--- src/rtl/mem_access_unit_pkg.sv ---
// Shared MEM-stage definitions: FSM encoding, default widths and the EX/MEM
// control bundle used by both the execute unit and the memory access unit.
package mem_access_unit_pkg;

  localparam int         DATA_W = 32;
  localparam logic [4:0] SP_REG = 5'b11101;

  typedef enum logic [1:0] {
    IDLE = 2'd0,
    WAIT = 2'd1,
    DONE = 2'd2
  } mau_state_e;

  typedef struct packed {
    logic valid;
    logic reg_write;
    logic mem_write;
    logic mem_read;
    logic mem_to_reg;
    logic mem_src;
    logic call;
    logic ret;
  } exmem_ctrl_t;

  // A call pushes the PC, so it always behaves as a store.
  function automatic logic eff_write(input exmem_ctrl_t c);
    return c.mem_write | c.call;
  endfunction

  function automatic logic is_mem_op(input exmem_ctrl_t c);
    return c.mem_read | eff_write(c);
  endfunction

endpackage

--- src/rtl/mem_access_unit_exmem_reg.sv ---
// EX/MEM pipeline register: loads whenever not stalled, and an invalid
// EX bundle becomes a bubble with every enable cleared.
module mem_access_unit_exmem_reg #(
  parameter int DATA_W = 32
) (
  input  logic                              clk,
  input  logic                              rst_n,
  input  logic                              load_i,
  input  mem_access_unit_pkg::exmem_ctrl_t  ctrl_i,
  input  logic [4:0]                        dest_i,
  input  logic [DATA_W-1:0]                 alu_addr_i,
  input  logic [DATA_W-1:0]                 non_alu_addr_i,
  input  logic [DATA_W-1:0]                 wdata_i,
  output mem_access_unit_pkg::exmem_ctrl_t  ctrl_o,
  output logic [4:0]                        dest_o,
  output logic [DATA_W-1:0]                 alu_addr_o,
  output logic [DATA_W-1:0]                 non_alu_addr_o,
  output logic [DATA_W-1:0]                 wdata_o
);
  import mem_access_unit_pkg::*;

  exmem_ctrl_t       ctrl_q, ctrl_d;
  logic [4:0]        dest_q;
  logic [DATA_W-1:0] alu_q, non_alu_q, wdata_q;

  always_comb begin
    ctrl_d = '0;
    if (ctrl_i.valid) begin
      ctrl_d = ctrl_i;
    end else begin
      ctrl_d = '0;
    end
  end

  always_ff @(posedge clk or negedge rst_n) begin
    if (!rst_n) begin
      ctrl_q    <= '0;
      dest_q    <= 5'd0;
      alu_q     <= {DATA_W{1'b0}};
      non_alu_q <= {DATA_W{1'b0}};
      wdata_q   <= {DATA_W{1'b0}};
    end else if (load_i) begin
      ctrl_q    <= ctrl_d;
      dest_q    <= dest_i;
      alu_q     <= alu_addr_i;
      non_alu_q <= non_alu_addr_i;
      wdata_q   <= wdata_i;
    end
  end

  assign ctrl_o         = ctrl_q;
  assign dest_o         = dest_q;
  assign alu_addr_o     = alu_q;
  assign non_alu_addr_o = non_alu_q;
  assign wdata_o        = wdata_q;

endmodule

--- src/rtl/mem_access_unit.sv ---
// MEM stage: EX/MEM capture, req/ack data-memory sequencing with timeout,
// write-back, forwarding and return-address delivery.
module mem_access_unit #(
  parameter int         DATA_W      = mem_access_unit_pkg::DATA_W,
  parameter int         MEM_TIMEOUT = 15,
  parameter logic [4:0] SP_REG      = mem_access_unit_pkg::SP_REG
) (
  input  logic              clk,
  input  logic              rst_n,
  input  logic              ex_valid,
  output logic              ex_stall,
  input  logic              RegWrite_in,
  input  logic              MemWrite_in,
  input  logic              MemRead_in,
  input  logic              MemToReg_in,
  input  logic              MemSrc_in,
  input  logic              call_in,
  input  logic              ret_in,
  input  logic [4:0]        DestReg_in,
  input  logic [DATA_W-1:0] ALU_addr_in,
  input  logic [DATA_W-1:0] NON_ALU_addr_in,
  input  logic [DATA_W-1:0] MemWrite_data_in,
  output logic              mem_req,
  output logic              mem_we,
  output logic [DATA_W-1:0] mem_addr,
  output logic [DATA_W-1:0] mem_wdata,
  input  logic              mem_ack,
  input  logic [DATA_W-1:0] mem_rdata,
  output logic              wb_valid,
  output logic              RegWrite_out,
  output logic [4:0]        DestReg_out,
  output logic [DATA_W-1:0] wb_data,
  output logic [DATA_W-1:0] EXMEM_ALU_addr,
  output logic [DATA_W-1:0] MEM_ALUfrwd_data,
  output logic [DATA_W-1:0] MEM_Memfrwd_data,
  output logic              ret_valid,
  output logic [DATA_W-1:0] ret_target,
  output logic              mem_timeout_err
);
  import mem_access_unit_pkg::*;

  localparam int               CNT_W    = $clog2(MEM_TIMEOUT + 1);
  localparam logic [CNT_W-1:0] CNT_LAST = CNT_W'(MEM_TIMEOUT - 1);

  if (MEM_TIMEOUT < 1 || SP_REG == 5'd0) begin : g_bad_param
    $error("mem_access_unit: MEM_TIMEOUT must be >= 1 and SP_REG must be nonzero");
  end

  exmem_ctrl_t       ctrl_in_s, exm_ctrl_s;
  logic [4:0]        exm_dest_s;
  logic [DATA_W-1:0] exm_alu_s, exm_non_alu_s, exm_wdata_s;

  mau_state_e        state_q, state_d;
  logic [CNT_W-1:0]  cnt_q, cnt_d;
  logic [DATA_W-1:0] rdata_q, rdata_d;
  logic              tmo_q, tmo_d;
  logic              err_q, err_d;
  logic              in_wait_s, in_done_s;

  assign ctrl_in_s = {ex_valid, RegWrite_in, MemWrite_in, MemRead_in,
                      MemToReg_in, MemSrc_in, call_in, ret_in};
  assign in_wait_s = (state_q == WAIT);
  assign in_done_s = (state_q == DONE);

  mem_access_unit_exmem_reg #(.DATA_W(DATA_W)) u_exmem_reg (
    .clk            (clk),
    .rst_n          (rst_n),
    .load_i         (~in_wait_s),
    .ctrl_i         (ctrl_in_s),
    .dest_i         (DestReg_in),
    .alu_addr_i     (ALU_addr_in),
    .non_alu_addr_i (NON_ALU_addr_in),
    .wdata_i        (MemWrite_data_in),
    .ctrl_o         (exm_ctrl_s),
    .dest_o         (exm_dest_s),
    .alu_addr_o     (exm_alu_s),
    .non_alu_addr_o (exm_non_alu_s),
    .wdata_o        (exm_wdata_s)
  );

  // IDLE/DONE decide on the incoming bundle so mem_req rises right after capture.
  always_comb begin
    state_d = state_q;
    cnt_d   = cnt_q;
    rdata_d = rdata_q;
    tmo_d   = tmo_q;
    err_d   = err_q;
    case (state_q)
      IDLE, DONE: begin
        tmo_d = 1'b0;
        if (ex_valid && is_mem_op(ctrl_in_s)) begin
          state_d = WAIT;
          cnt_d   = {CNT_W{1'b0}};
        end else begin
          state_d = IDLE;
        end
      end
      WAIT: begin
        if (mem_ack) begin
          rdata_d = eff_write(exm_ctrl_s) ? {DATA_W{1'b0}} : mem_rdata;
          state_d = DONE;
        end else if (cnt_q == CNT_LAST) begin
          rdata_d = {DATA_W{1'b0}};
          tmo_d   = 1'b1;
          err_d   = 1'b1;
          state_d = DONE;
        end else begin
          cnt_d = cnt_q + {{(CNT_W-1){1'b0}}, 1'b1};
        end
      end
      default: state_d = IDLE;
    endcase
  end

  always_ff @(posedge clk or negedge rst_n) begin
    if (!rst_n) begin
      state_q <= IDLE;
      cnt_q   <= {CNT_W{1'b0}};
      rdata_q <= {DATA_W{1'b0}};
      tmo_q   <= 1'b0;
      err_q   <= 1'b0;
    end else begin
      state_q <= state_d;
      cnt_q   <= cnt_d;
      rdata_q <= rdata_d;
      tmo_q   <= tmo_d;
      err_q   <= err_d;
    end
  end

  assign ex_stall  = in_wait_s;
  assign mem_req   = in_wait_s;
  assign mem_we    = in_wait_s & eff_write(exm_ctrl_s);
  assign mem_addr  = exm_ctrl_s.mem_src ? exm_non_alu_s : exm_alu_s;
  assign mem_wdata = exm_wdata_s;

  assign wb_valid     = in_done_s | ((state_q == IDLE) & exm_ctrl_s.valid & ~is_mem_op(exm_ctrl_s));
  assign wb_data      = (in_done_s & exm_ctrl_s.mem_to_reg) ? rdata_q : exm_alu_s;
  assign RegWrite_out = exm_ctrl_s.valid & exm_ctrl_s.reg_write & wb_valid & ~(in_done_s & tmo_q);
  assign DestReg_out  = exm_dest_s;

  assign EXMEM_ALU_addr   = exm_alu_s;
  assign MEM_ALUfrwd_data = exm_alu_s;
  assign MEM_Memfrwd_data = rdata_q;

  assign ret_valid       = in_done_s & exm_ctrl_s.valid & exm_ctrl_s.ret;
  assign ret_target      = rdata_q;
  assign mem_timeout_err = err_q;

endmodule

--- config.mk ---
export PLATFORM = asap7
export DESIGN_NAME = mem_access_unit
export DESIGN_NICKNAME = d
export VERILOG_FILES = /design/src/rtl/mem_access_unit_pkg.sv /design/src/rtl/mem_access_unit_exmem_reg.sv /design/src/rtl/mem_access_unit.sv
export SDC_FILE = /design/constraint.sdc
export NUM_CORES = 1
export LEC_CHECK = 0
export BUFFER_PORTS_ARGS = -buffer_cell BUFx2_ASAP7_75t_R
export CORE_UTILIZATION = 45
export CORNER = BC
export DETAILED_ROUTE_END_ITERATION = 16
export GPL_TIMING_DRIVEN = 0
export PLACE_DENSITY = 0.83
export RECOVER_POWER = 50
export SETUP_SLACK_MARGIN = 50.0
export SLEW_MARGIN = 10
export SYNTH_ARGS = -nofsm -noshare
export SYNTH_HDL_FRONTEND = slang
export SYNTH_SLANG_ARGS = --single-unit
--- constraint.sdc ---
# times in ps, capacitances in fF
create_clock -name clk -period 150 [get_ports clk]
set_input_delay 0 -clock clk [delete_from_list [all_inputs] [get_ports clk]]
set_output_delay 0 -clock clk [all_outputs]
set_load 0.5 [all_outputs]
# ---- Word level (Yosys, flattened, before mapping)
# Cells that the tools add are included.
dict set report totals {
  wordCells 70
  input_bits 144
  reg_bits 149
  out_inout_bits 236
}
dict set report op_classes {
  n_mux 17
  add_sub_neg 1
  eq_ne 8
  n_bitwise 18
  reduce_logical 9
}
# cell count
set ops {}
lappend ops {{$mux W32} 5}
lappend ops {{$mux W4} 3}
lappend ops {{$and A1 B1 Y1} 10}
lappend ops {{$mux W8} 1}
lappend ops {{$pmux W4 S2} 1}
lappend ops {{$ne A2 B2 Y1 const B} 3}
lappend ops {{$reduce_and A3 Y1} 2}
lappend ops {{$or A1 B1 Y1} 5}
lappend ops {{$add A4 B1 Y4 const B} 1}
lappend ops {{$eq A4 B4 Y1 const B} 1}
lappend ops {{$mux W2} 2}
lappend ops {{$pmux W2 S2} 1}
lappend ops {{$reduce_and A4 Y1} 1}
lappend ops {{$reduce_bool A2 Y1} 2}
lappend ops {{$mux W1} 3}
lappend ops {{$ne A3 B2 Y1 const B} 1}
lappend ops {{$not A1 Y1} 3}
lappend ops {{$eq A2 B1 Y1 const B} 1}
lappend ops {{$eq A2 B2 Y1 const B} 1}
lappend ops {{$logic_not A2 Y1} 1}
lappend ops {{$ne A2 B1 Y1 const B} 1}
lappend ops {{$pmux W1 S2} 1}
lappend ops {{$reduce_and A2 Y1} 1}
lappend ops {{$reduce_or A2 Y1} 1}
lappend ops {{$logic_and A1 B1 Y1} 1}

# ---- Longest topological paths before layout
# Gate-level depths: netlist of run 1.
dict set report depth {
  word_depth 7
  mapped_depth 7
  ltp_nobuf 5
}

# ---- By module
# A second synthesis of run 1 with hierarchy kept.
dict set report hier_totals {
  hier_cells 868
  area_unflattened_um2 115.051
}
# module instances area_per_inst_um2 cells_each seq_area_each_um2
set by_module_without_submodules {}
lappend by_module_without_submodules {mem_access_unit_exmem_reg 1 68.103 460 41.320}
lappend by_module_without_submodules {mem_access_unit 1 46.948 408 15.163}

# ---- Least setup slack after synthesis of run 1
# OpenSTA, ideal clock, no wires.
dict set report synth_path {
  path_type {reg-to-reg}
  startpoint {register cnt_q[0]}
  endpoint {register rdata_q[22] (netlist: MEM_Memfrwd_data[22])}
  t_required_ps 144.8
  path_slack_ps -8.4
  stages_incl_launch_ff 6
  synth_period_minus_slack_ps 158.4
  n_path_buf 1
  setup_time_ps 5.2
  arrival_time_ps 153.2
  cell_sequence {DFFASRHQNx1 -> INVx3 -> OR4x1 -> AO21x2 -> BUFx6f -> AO21x2}
}
dict set report synth_via {
  elab_chain_len 3
}
# item line_no
set synth_rtl {}
lappend synth_rtl {{start, declared} mem_access_unit.sv:54} ;# logic [CNT_W-1:0] cnt_q, cnt_d;
lappend synth_rtl {{start signal, assigned} mem_access_unit.sv:118} ;# cnt_q <= {CNT_W{1'b0}};
lappend synth_rtl {{start signal, assigned} mem_access_unit.sv:124} ;# cnt_q <= cnt_d;
lappend synth_rtl {{$eq A4 B4 Y1} mem_access_unit.sv:102} ;# end else if (cnt_q == CNT_LAST) begin
lappend synth_rtl {{$reduce_bool A2 Y1 (no line)} -}
lappend synth_rtl {{$reduce_and A2 Y1 (no line)} -}
lappend synth_rtl {{end signal, assigned} mem_access_unit.sv:119} ;# rdata_q <= {DATA_W{1'b0}};
lappend synth_rtl {{end signal, assigned} mem_access_unit.sv:125} ;# rdata_q <= rdata_d;
lappend synth_rtl {{end, declared} mem_access_unit.sv:55} ;# logic [DATA_W-1:0] rdata_q, rdata_d;
# No other way between the ends.
# A chain may end at the register's enable or synchronous reset.

# ---- Worst setup path after layout of run 1
dict set report layout_path {
  startpoint {register state_q[0]}
  endpoint {output port wb_data[11]}
}
dict set report layout_via {
  elab_chain_len 3
}
# item line_no
set layout_rtl {}
lappend layout_rtl {{start, declared} mem_access_unit.sv:53} ;# mau_state_e state_q, state_d;
lappend layout_rtl {{start signal, assigned} mem_access_unit.sv:123} ;# state_q <= state_d;
lappend layout_rtl {{$eq A2 B2 Y1} mem_access_unit.sv:63} ;# assign in_done_s = (state_q == DONE);
lappend layout_rtl {{$and A1 B1 Y1} mem_access_unit.sv:138} ;# assign wb_data = (in_done_s & exm_ctrl_s.mem_to_reg) ? rdata_q : exm_alu_s;
lappend layout_rtl {{$mux W32} mem_access_unit.sv:138}
lappend layout_rtl {{end, declared} mem_access_unit.sv:32} ;# output logic [DATA_W-1:0] wb_data,
# No other way between the ends.

==> impl_metrics.yaml, run 1 <==
clock_network:
  cts_buffers: 17
  clk_pin_slew_ps: 15
  cts_buffer_depth: 2
  cts_tree: "done"
  clockRootBuffer: "BUFx4"
  clock-sinks: 149
  h-tree-depth: 4
  clk_latency_ps: 70
critical_path:
  cp_common_cell: "BUFx12f"
  required_ps: 150
  critPathSlowestCell: "DFFASRHQNx1"
  crit_fanout: 6
  criticalPathCategory: "register to output pin"
  crit_path_end_kind: "output pin"
  slowest_delay_ps: 45
  crit_family: "buffers and inverters"
  r2r_end: "u_exmem_reg.non_alu_addr_o[20]"
  critPathArrivalTime_ps: 233
  r2r_cells: 11
  cp-start-kind: "register"
  cp_cell_sequence: "BUFx6f -> AND3x4 -> BUFx12f -> BUFx12f -> NAND2x2 -> OA21x2 -> BUFx3"
  reg2reg_slack_ps: -83
  crit_buf_inv: 4
  r2r_start: "state_q[1]"
yosys:
  synth-seq-area-share_pct: 49.3
  ys_ff_latch: 149
  yosysTopAreaCellShare_pct: 49.3
  synthFlopType: "DFFASRHQNx1"
  synth_area_leaders: "DFFASRHQNx1 (49%), AND3x1 (8.8%), AO21x1 (8.7%)"
  yosys.area.top_type: "DFFASRHQNx1"
  async_flop_share_pct: 100
  yosysWarnings: 1
  yosys-top-cells-count: "DFFASRHQNx1 (149), INVx1 (149), AND3x1 (115)"
  synth_cell_types: 28
  synthesis.instances: 875
  synth.avg_cell_area_um2: 0.131
  syn_area_um2: 114
timing:
  setup_violations: 335
  fin_skew_ps: 11.5
  tns_ps: -15578
  setup_slack_ps: -83.0
  fmax_mhz: 4290
  tightest_slew_ps: 247
  period_minus_slack_ps: 233
  finalCritPeriodShare_pct: 155
  finalHoldViolations: 0
  slew-limit-headroom_pct: 22.7
  drv_slew: 0
  grt_setup_unrepaired: "yes"
detailed_routing:
  dr_wl_m4_mm: 1.15
  m2_length_mm: 1.55
  wl_mm: 7.17
  drc: 0
  wl_per_cell_um: 3.02
  dr.pass1.iters: 4
  viasPerCell: 7.26
  drtIter0Drc: 432
  routed-via-count: 17262
  drtAntennaViolNets: 0
  wl_m3_mm: 3.67
layout:
  seq_area_um2: 56.5
  syn2layout_area_growth_pct: 111
  fin_area_um2: 242
  n_fill_cell: 304
  final_nets: 2393
  diodes: 0
  drive_gt1_share_pct: 70.6
  multi_input_area_um2: 44.7
run_status:
  status: "complete, but fails checks"
  violations: "negative setup slack"
pwr:
  fin_total_pwr_w: 0.00860
  leakagePower_nw: 149
  ir_worst_vdd_v: 0.0177
  power_density_nw_per_um2: 35600
grt:
  grt_max_degree: 67
  track_usage_pct: 17.9
  grt_pass1_wl_mm: 7.13
  grt.overflow.total: 0
  grt_pass1_vias: 12728
place:
  portBuffers: 377
  hpwl_mm: 2.72
  gp_congestion: 0.576
  place_area_um2: 158
  place_ws_ps: -24.6
job:
  max_cap_viol_count: 0
floorplanning:
  start_util_pct: 46.0
  rows: 58
  coreArea_um2: 249
  io_pins: 380
  die_w_um: 18.0
  dieArea_um2: 322
  die_h_um: 18.0
worst_hold_path:
  hold_depth: 7
  whs_endpoint: "MEM_Memfrwd_data[0]"
  worstHoldStart: "mem_rdata[0]"
  hp-class: "input port to register"
## tightest hold or removal path, stage by stage
cell and delay [ps]:
BUFx2 10, BUFx2 12, BUFx2 12, BUFx2 13, BUFx2 12, AND4x1 10, AO21x1 12
## metal layers
metal | GRT usage (%) | vias to the layer above | share of wire (%)
M7 | 0 | - | 0.13
M6 | 0 | 8 | 0.13
M5 | 7.79 | 17 | 11
M4 | 5.20 | 652 | 16
M3 | 38.8 | 2691 | 51
M2 | 35.3 | 8527 | 22
M1 | - | 5367 | -
## sequential cells by signal, indices dropped and copies added, names as in the netlist
register	count
cnt_q	4
u_exmem_reg.alu_addr_o	32
u_exmem_reg.non_alu_addr_o	32
tmo_q	1
u_exmem_reg.wdata_o	32
state_q	2
u_exmem_reg.dest_o	5
MEM_Memfrwd_data	32
u_exmem_reg.ctrl_o	8
mem_timeout_err	1
## where the power goes
| part | total (W) | internal [W] | switching (W) |
|---|---|---|---|
| Clock | 0.00154 | 0.000781 | 0.000759 |
| Sequential | 0.00216 | 0.00178 | 0.000376 |
| Combinational | 0.00491 | 0.00296 | 0.00195 |
## kinds of logic after synthesis
logic type             Yosys count  share of synthesized area [%]
buffers and inverters          282                           14.8
and+or+nand+nor                227                           17.9
AOI/OAI and AO/OA              216                           18.0
DFF                            149                           49.3
other                            1                         0.0382
## worst max-delay path by stage
stage,from,to,cells after the start
floorplan,cnt_q[0],MEM_Memfrwd_data[22],5
global placement,rst_n,u_exmem_reg.wdata_o[0],1
detailed placement,state_q[0],MEM_Memfrwd_data[14],7
CTS,state_q[0],wb_data[14],7
global route,state_q[0],wb_data[19],7
finish,state_q[0],wb_data[11],7
## cell type report
class,instances,area share [%]
Buffer,130,7.24
Multi-Input combinational cell,444,18.5
Clock buffer,19,1.56
Inverter,152,3.21
Clock inverter,13,0.838
Sequential cell,149,23.3
Tie cell,149,2.69
Timing Repair Buffer,1206,41.2
Tap cell,116,1.40
## per-stage QoR
stage	instances	util [%]	hold slack [ps]
CTS	1972	83.5	-31.3
global route	2378	97.3	-0.210
finish	2378	97.3	0.109
detailed placement	1518	63.5	9.20
global placement	1516	63.3	13.8
floorplan	1023	-	-16.9
## placed cells by master, fill, tap and decap left out, types with 53 or more instances in the layout
cell type,instances
BUFx2,831
BUFx3,394
OA21x2,67
NAND2x2,57
DFFASRHQNx1,149
TIEHIx1,149
BUFx12f,53
AO21x1,115
AND3x1,113
INVx2,63
INVx1,85
## what timing repair did
action | in CTS | in global routing
pin swaps | 45 | 54
gates cloned | 30 | 3
setup buffers | 63 | 61
resized for setup | 423 | 139
endpoints found under the setup margin | 385 | 419
hold buffers | 329 | 342
endpoints found under the hold margin | 297 | 127
Power figures use the tool's default switching activity.
==> run 2: changes to the inputs <==
Settings changed: GPL_TIMING_DRIVEN 0 to default, SKIP_CTS_REPAIR_TIMING from default to 1.
==> run 2 against run 1 <==
The run ends with negative hold slack, negative setup slack unresolved; combinational power shrank 28%; non-clock buffer count shrank 514; clock-buffer cell count grew 2; critical endpoint is now wb_data[19]; highest routed layer is now M5.
==> impl_metrics.yaml, run 2 (same netlist as run 1, synthesis figures left out) <==
timing:
  finalHoldViolations: 133
  slew-limit-headroom_pct: 72.5
  fmax_mhz: 4410
  setup_violations: 254
  drv_slew: 0
  finalCritPeriodShare_pct: 151
  tightest_slew_ps: 87.9
  setup_slack_ps: -76.9
  grt_setup_unrepaired: "yes"
  hold-worst-slack_ps: -28.9
  fin_skew_ps: 4.57
  period_minus_slack_ps: 227
place:
  place_ws_ps: -13.1
  portBuffers: 379
  dpl.cell_count: 1451
  hpwl_mm: 2.61
  gp_congestion: 0.593
  place_area_um2: 152
detailed_routing:
  wl_per_cell_um: 2.34
  wl_m3_mm: 2.26
  dr_wl_m4_um: 618
  m2_length_mm: 1.21
  drtAntennaViolNets: 0
  drc: 0
  dr.pass1.iters: 4
  routed-via-count: 12493
  viasPerCell: 6.71
  wl_mm: 4.36
  drtIter0Drc: 275
floorplanning:
  rows: 58
  coreArea_um2: 249
  die_h_um: 18.0
  start_util_pct: 46.0
  die_w_um: 18.0
  dieArea_um2: 322
  io_pins: 380
layout:
  layout_common_cells: "BUFx2 (642), DFFASRHQNx1 (149), TIEHIx1 (149)"
  fin_area_um2: 196
  drive_gt1_share_pct: 58.8
  layout.cells.non_filler: 1863
  diodes: 0
  final_nets: 1878
  syn2layout_area_growth_pct: 71.5
  final_common_cell: "BUFx2"
critical_path:
  cp-start-kind: "register"
  critPathArrivalTime_ps: 227
  crit_path_end_kind: "output pin"
  criticalPathCategory: "register to output pin"
  required_ps: 150
  crit_fanout: 6
worst_hold_path:
  hp-class: "input port to register"
grt:
  track_usage_pct: 12.1
  grt.overflow.total: 0
  grt_pass1_vias: 9209
  grt_pass1_wl_mm: 4.94
  grt_max_degree: 45
clock_network:
  cts_tree: "done"
  clk_latency_ps: 63
  clock-sinks: 149
  h-tree-depth: 4
  cts_buffer_depth: 2
  cts_buffers: 17
  clk_pin_slew_ps: 15
  clockRootBuffer: "BUFx4"
pwr:
  switching_power_w: 0.00242
  pwr-share-seq_pct: 29.3
  leakagePower_nw: 114
  clkPwrFrac_pct: 20.7
  pwr-share-comb_pct: 50.0
  ir_worst_vdd_v: 0.0129
  power_density_nw_per_um2: 35900
  intPower_w: 0.00464
  swShare_pct: 34.3
run_status:
  status: "complete, but fails checks"
  violations: "negative hold slack, negative setup slack"
job:
  max_cap_viol_count: 0
run 2: changes by cell type in the layout (fill, tap and decap cells not counted), moves of 4 or more:
cell,previous run,this run
CKINVDCx5p33,0,4
BUFx2,831,642
INVx5,8,2
BUFx12f,53,39
INVx1,85,140
BUFx3,394,84
INVx2,63,8
run 2: worst paths after layout:
kind                                 startpoint                             to  slack (ps)  cells after the start
max reg2reg                          state_q[1]  u_exmem_reg.non_alu_addr_o[3]         -72                     11
max in group asynchronous                 rst_n           MEM_Memfrwd_data[11]          66                      7
min                        MemWrite_data_in[13]        u_exmem_reg.wdata_o[13]         -29                      4
min reg2reg                     mem_timeout_err                mem_timeout_err          38                      1
max                                  state_q[1]                    wb_data[19]         -77                      7
min in group asynchronous                 rst_n            MEM_Memfrwd_data[6]           7                      6
run 2: cell type report:
cell class / instances / area (µm²)
Clock buffer: 21 / 4.02
Clock inverter: 11 / 1.90
Fill cell: 950 / 52.2
Inverter: 152 / 6.97
Multi-Input combinational cell: 443 / 44.6
Sequential cell: 149 / 56.5
Tap cell: 116 / 3.38
Tie cell: 149 / 6.52
Timing Repair Buffer: 822 / 72.5
run 2: critical path: stages (launching register included):
cell         delay, ps
DFFASRHQNx1         55
INVx3               10
AND3x4              23
BUFx12f             17
BUFx6f              17
NAND2x2              8
OA21x2              17
BUFx2               13
run 2: power groups by stage:
stage | combinational (W) | sequential, W | clock, W
2_1_floorplan | 0.00182 | 0.00204 | 0
3_3_place_gp | 0.00262 | 0.00206 | 0
3_5_place_dp | 0.00265 | 0.00207 | 0
4_1_cts | 0.00265 | 0.00204 | 0.00146
5_1_grt | 0.00364 | 0.00208 | 0.00151
6_report | 0.00353 | 0.00207 | 0.00146
run 2: per-stage QoR:
stage          utilization (%)  total power, W  hold slack [ps]  TNS, ps
5_1_grt                   79.0         0.00723            -31.4   -11505
3_5_place_dp              61.1         0.00472             9.82    -1436
6_report                  79.0         0.00706            -28.9   -10325
4_1_cts                   63.5         0.00615            -57.2    -5816
3_3_place_gp              61.1         0.00468             9.48    -1161
2_1_floorplan                -         0.00387            -16.9     -256
run 2: metal layers:
metal,global-route usage (%),vias up,share of wire [%]
M7,0,-,0
M6,0,0,0
M5,5.67,0,6.2
M4,4.68,293,14
M3,22.9,1302,52
M2,26.4,6563,28
M1,-,4335,-
==> run 3: changes to the inputs <==
Settings changed: CORE_MARGIN from default to 1.5, MAX_ROUTING_LAYER from default to M5.
==> run 3 against run 2 <==
The run still ends with negative hold slack, negative setup slack unresolved; global-route usage increased by 2.7 points; clock power is 5% higher; wire length is 7.2% higher; hold slack worse by 0.89 ps; final area rose by 1.5%; flip-flop and latch count did not move; register-to-register slack hardly changed; worst setup slack worse by 5.8 ps; via count up 1.7%; power grew 2.8%; critical path type unchanged.
==> impl_metrics.yaml, run 3 (same netlist as run 1, synthesis figures left out) <==
timing:
  period_minus_slack_ps: 233
  finalHoldViolations: 132
  grt_setup_unrepaired: "yes"
  hold-worst-slack_ps: -29.8
  drv_slew: 0
  tightest_slew_ps: 129
  fmax_mhz: 4300
  setup_slack_ps: -82.7
  slew-limit-headroom_pct: 59.6
  fin_skew_ps: 5.09
  setup_violations: 234
  finalCritPeriodShare_pct: 155
floorplanning:
  die_h_um: 19.0
  rows: 58
  dieArea_um2: 359
  start_util_pct: 45.9
  io_pins: 380
  coreArea_um2: 249
  die_w_um: 19.0
run_status:
  status: "complete, but fails checks"
  violations: "negative hold slack, negative setup slack"
detailed_routing:
  wl_per_cell_um: 2.47
  drtIter0Drc: 274
  drtAntennaViolNets: 0
  routed-via-count: 12703
  dr.pass1.iters: 4
  viasPerCell: 6.70
  drc: 0
  wl_mm: 4.68
critical_path:
  critPathSlowestCell: "DFFASRHQNx1"
  r2r_start: "state_q[0]"
  required_ps: 150
  crit_buf_inv: 3
  crit_start: "state_q[1]"
  cp-start-kind: "register"
  crit_path_end_kind: "output pin"
  criticalPathCategory: "register to output pin"
  slowest_delay_ps: 60
  cp_cell_sequence: "INVx3 -> AND3x4 -> BUFx3 -> NAND2x1 -> OA21x2 -> BUFx2"
  crit_family: "flip-flops"
  critPathArrivalTime_ps: 233
  crit_fanout: 12
grt:
  grt.overflow.total: 0
  grt_pass1_wl_mm: 5.18
  grt_max_degree: 45
  grt_pass1_vias: 9265
  track_usage_pct: 14.8
job:
  max_cap_viol_count: 0
pwr:
  power_density_nw_per_um2: 36400
  leakagePower_nw: 115
  ir_worst_vdd_v: 0.0143
clock_network:
  h-tree-depth: 4
  cts_buffers: 17
  clockRootBuffer: "BUFx4"
  clk_pin_slew_ps: 17
  clock-sinks: 149
  cts_tree: "done"
  cts_buffer_depth: 2
  clk_latency_ps: 64
layout:
  final_nets: 1910
  layout_common_cells: "BUFx2 (579), BUFx3 (202), DFFASRHQNx1 (149), TIEHIx1 (149), AO21x1 (114)"
  final_common_cell: "BUFx2"
  drive_gt1_share_pct: 62.4
  final_util_pct: 79.9
  diodes: 0
  n_fill_cell: 907
  syn2layout_area_growth_pct: 74.1
place:
  hpwl_mm: 2.78
  gp_congestion: 0.640
  place_ws_ps: -14.4
  portBuffers: 379
worst_hold_path:
  worstHoldStart: "MemWrite_data_in[11]"
  hp-class: "input port to register"
## run 3: final timing paths
path                            depth (start not counted)                             to  slack [ps]
worst max-delay path                                    6                    wb_data[28]         -83
worst min-delay path                                    4        u_exmem_reg.wdata_o[11]         -30
worst max register to register                         12           MEM_Memfrwd_data[31]         -72
worst min register to register                          1                          tmo_q          40
max in group asynchronous                               6  u_exmem_reg.non_alu_addr_o[4]          91
min in group asynchronous                               5                     state_q[0]          -2
## run 3: where the power goes
group / switching [W] / internal (W)
combinational: 0.00150 / 0.00213
clock: 0.000801 / 0.000738
sequential: 0.000314 / 0.00178
total: 0.00261 / 0.00464
## run 3: final cells by class
class | instances | area, µm² | area share, %
Tap cell | 116 | 3.38 | 1.70
Timing Repair Buffer | 854 | 73.6 | 36.9
Inverter | 152 | 7.76 | 3.89
Tie cell | 149 | 6.52 | 3.27
Sequential cell | 149 | 56.5 | 28.3
Clock buffer | 17 | 3.37 | 1.69
Clock inverter | 15 | 3.97 | 1.99
Multi-Input combinational cell | 443 | 44.3 | 22.2
## run 3: metrics by stage
step / power [W] / area [µm²] / TNS, ps / std cells
2_1_floorplan: 0.00387 / 126 / -256 / 1023
3_3_place_gp: 0.00470 / 151 / -1016 / 1449
3_5_place_dp: 0.00473 / 151 / -1352 / 1449
4_1_cts: 0.00624 / 159 / -6284 / 1481
5_1_grt: 0.00743 / 199 / -9487 / 1895
6_report: 0.00726 / 199 / -8583 / 1895
## run 3: worst min-delay path, cell delays in order
cell and delay [ps]:
BUFx2 10, BUFx2 12, BUFx2 12, AO21x1 14
## run 3: metal layers
layer  GRT usage (%)  routed length [µm]  vias up
M1                 -                   -     4399
M2              24.5                1360     6581
M3              20.4                2370     1424
M4              4.23                 608      299
M5              7.39                 340        0
M6                 -                   0        0
M7                 -                   0        -
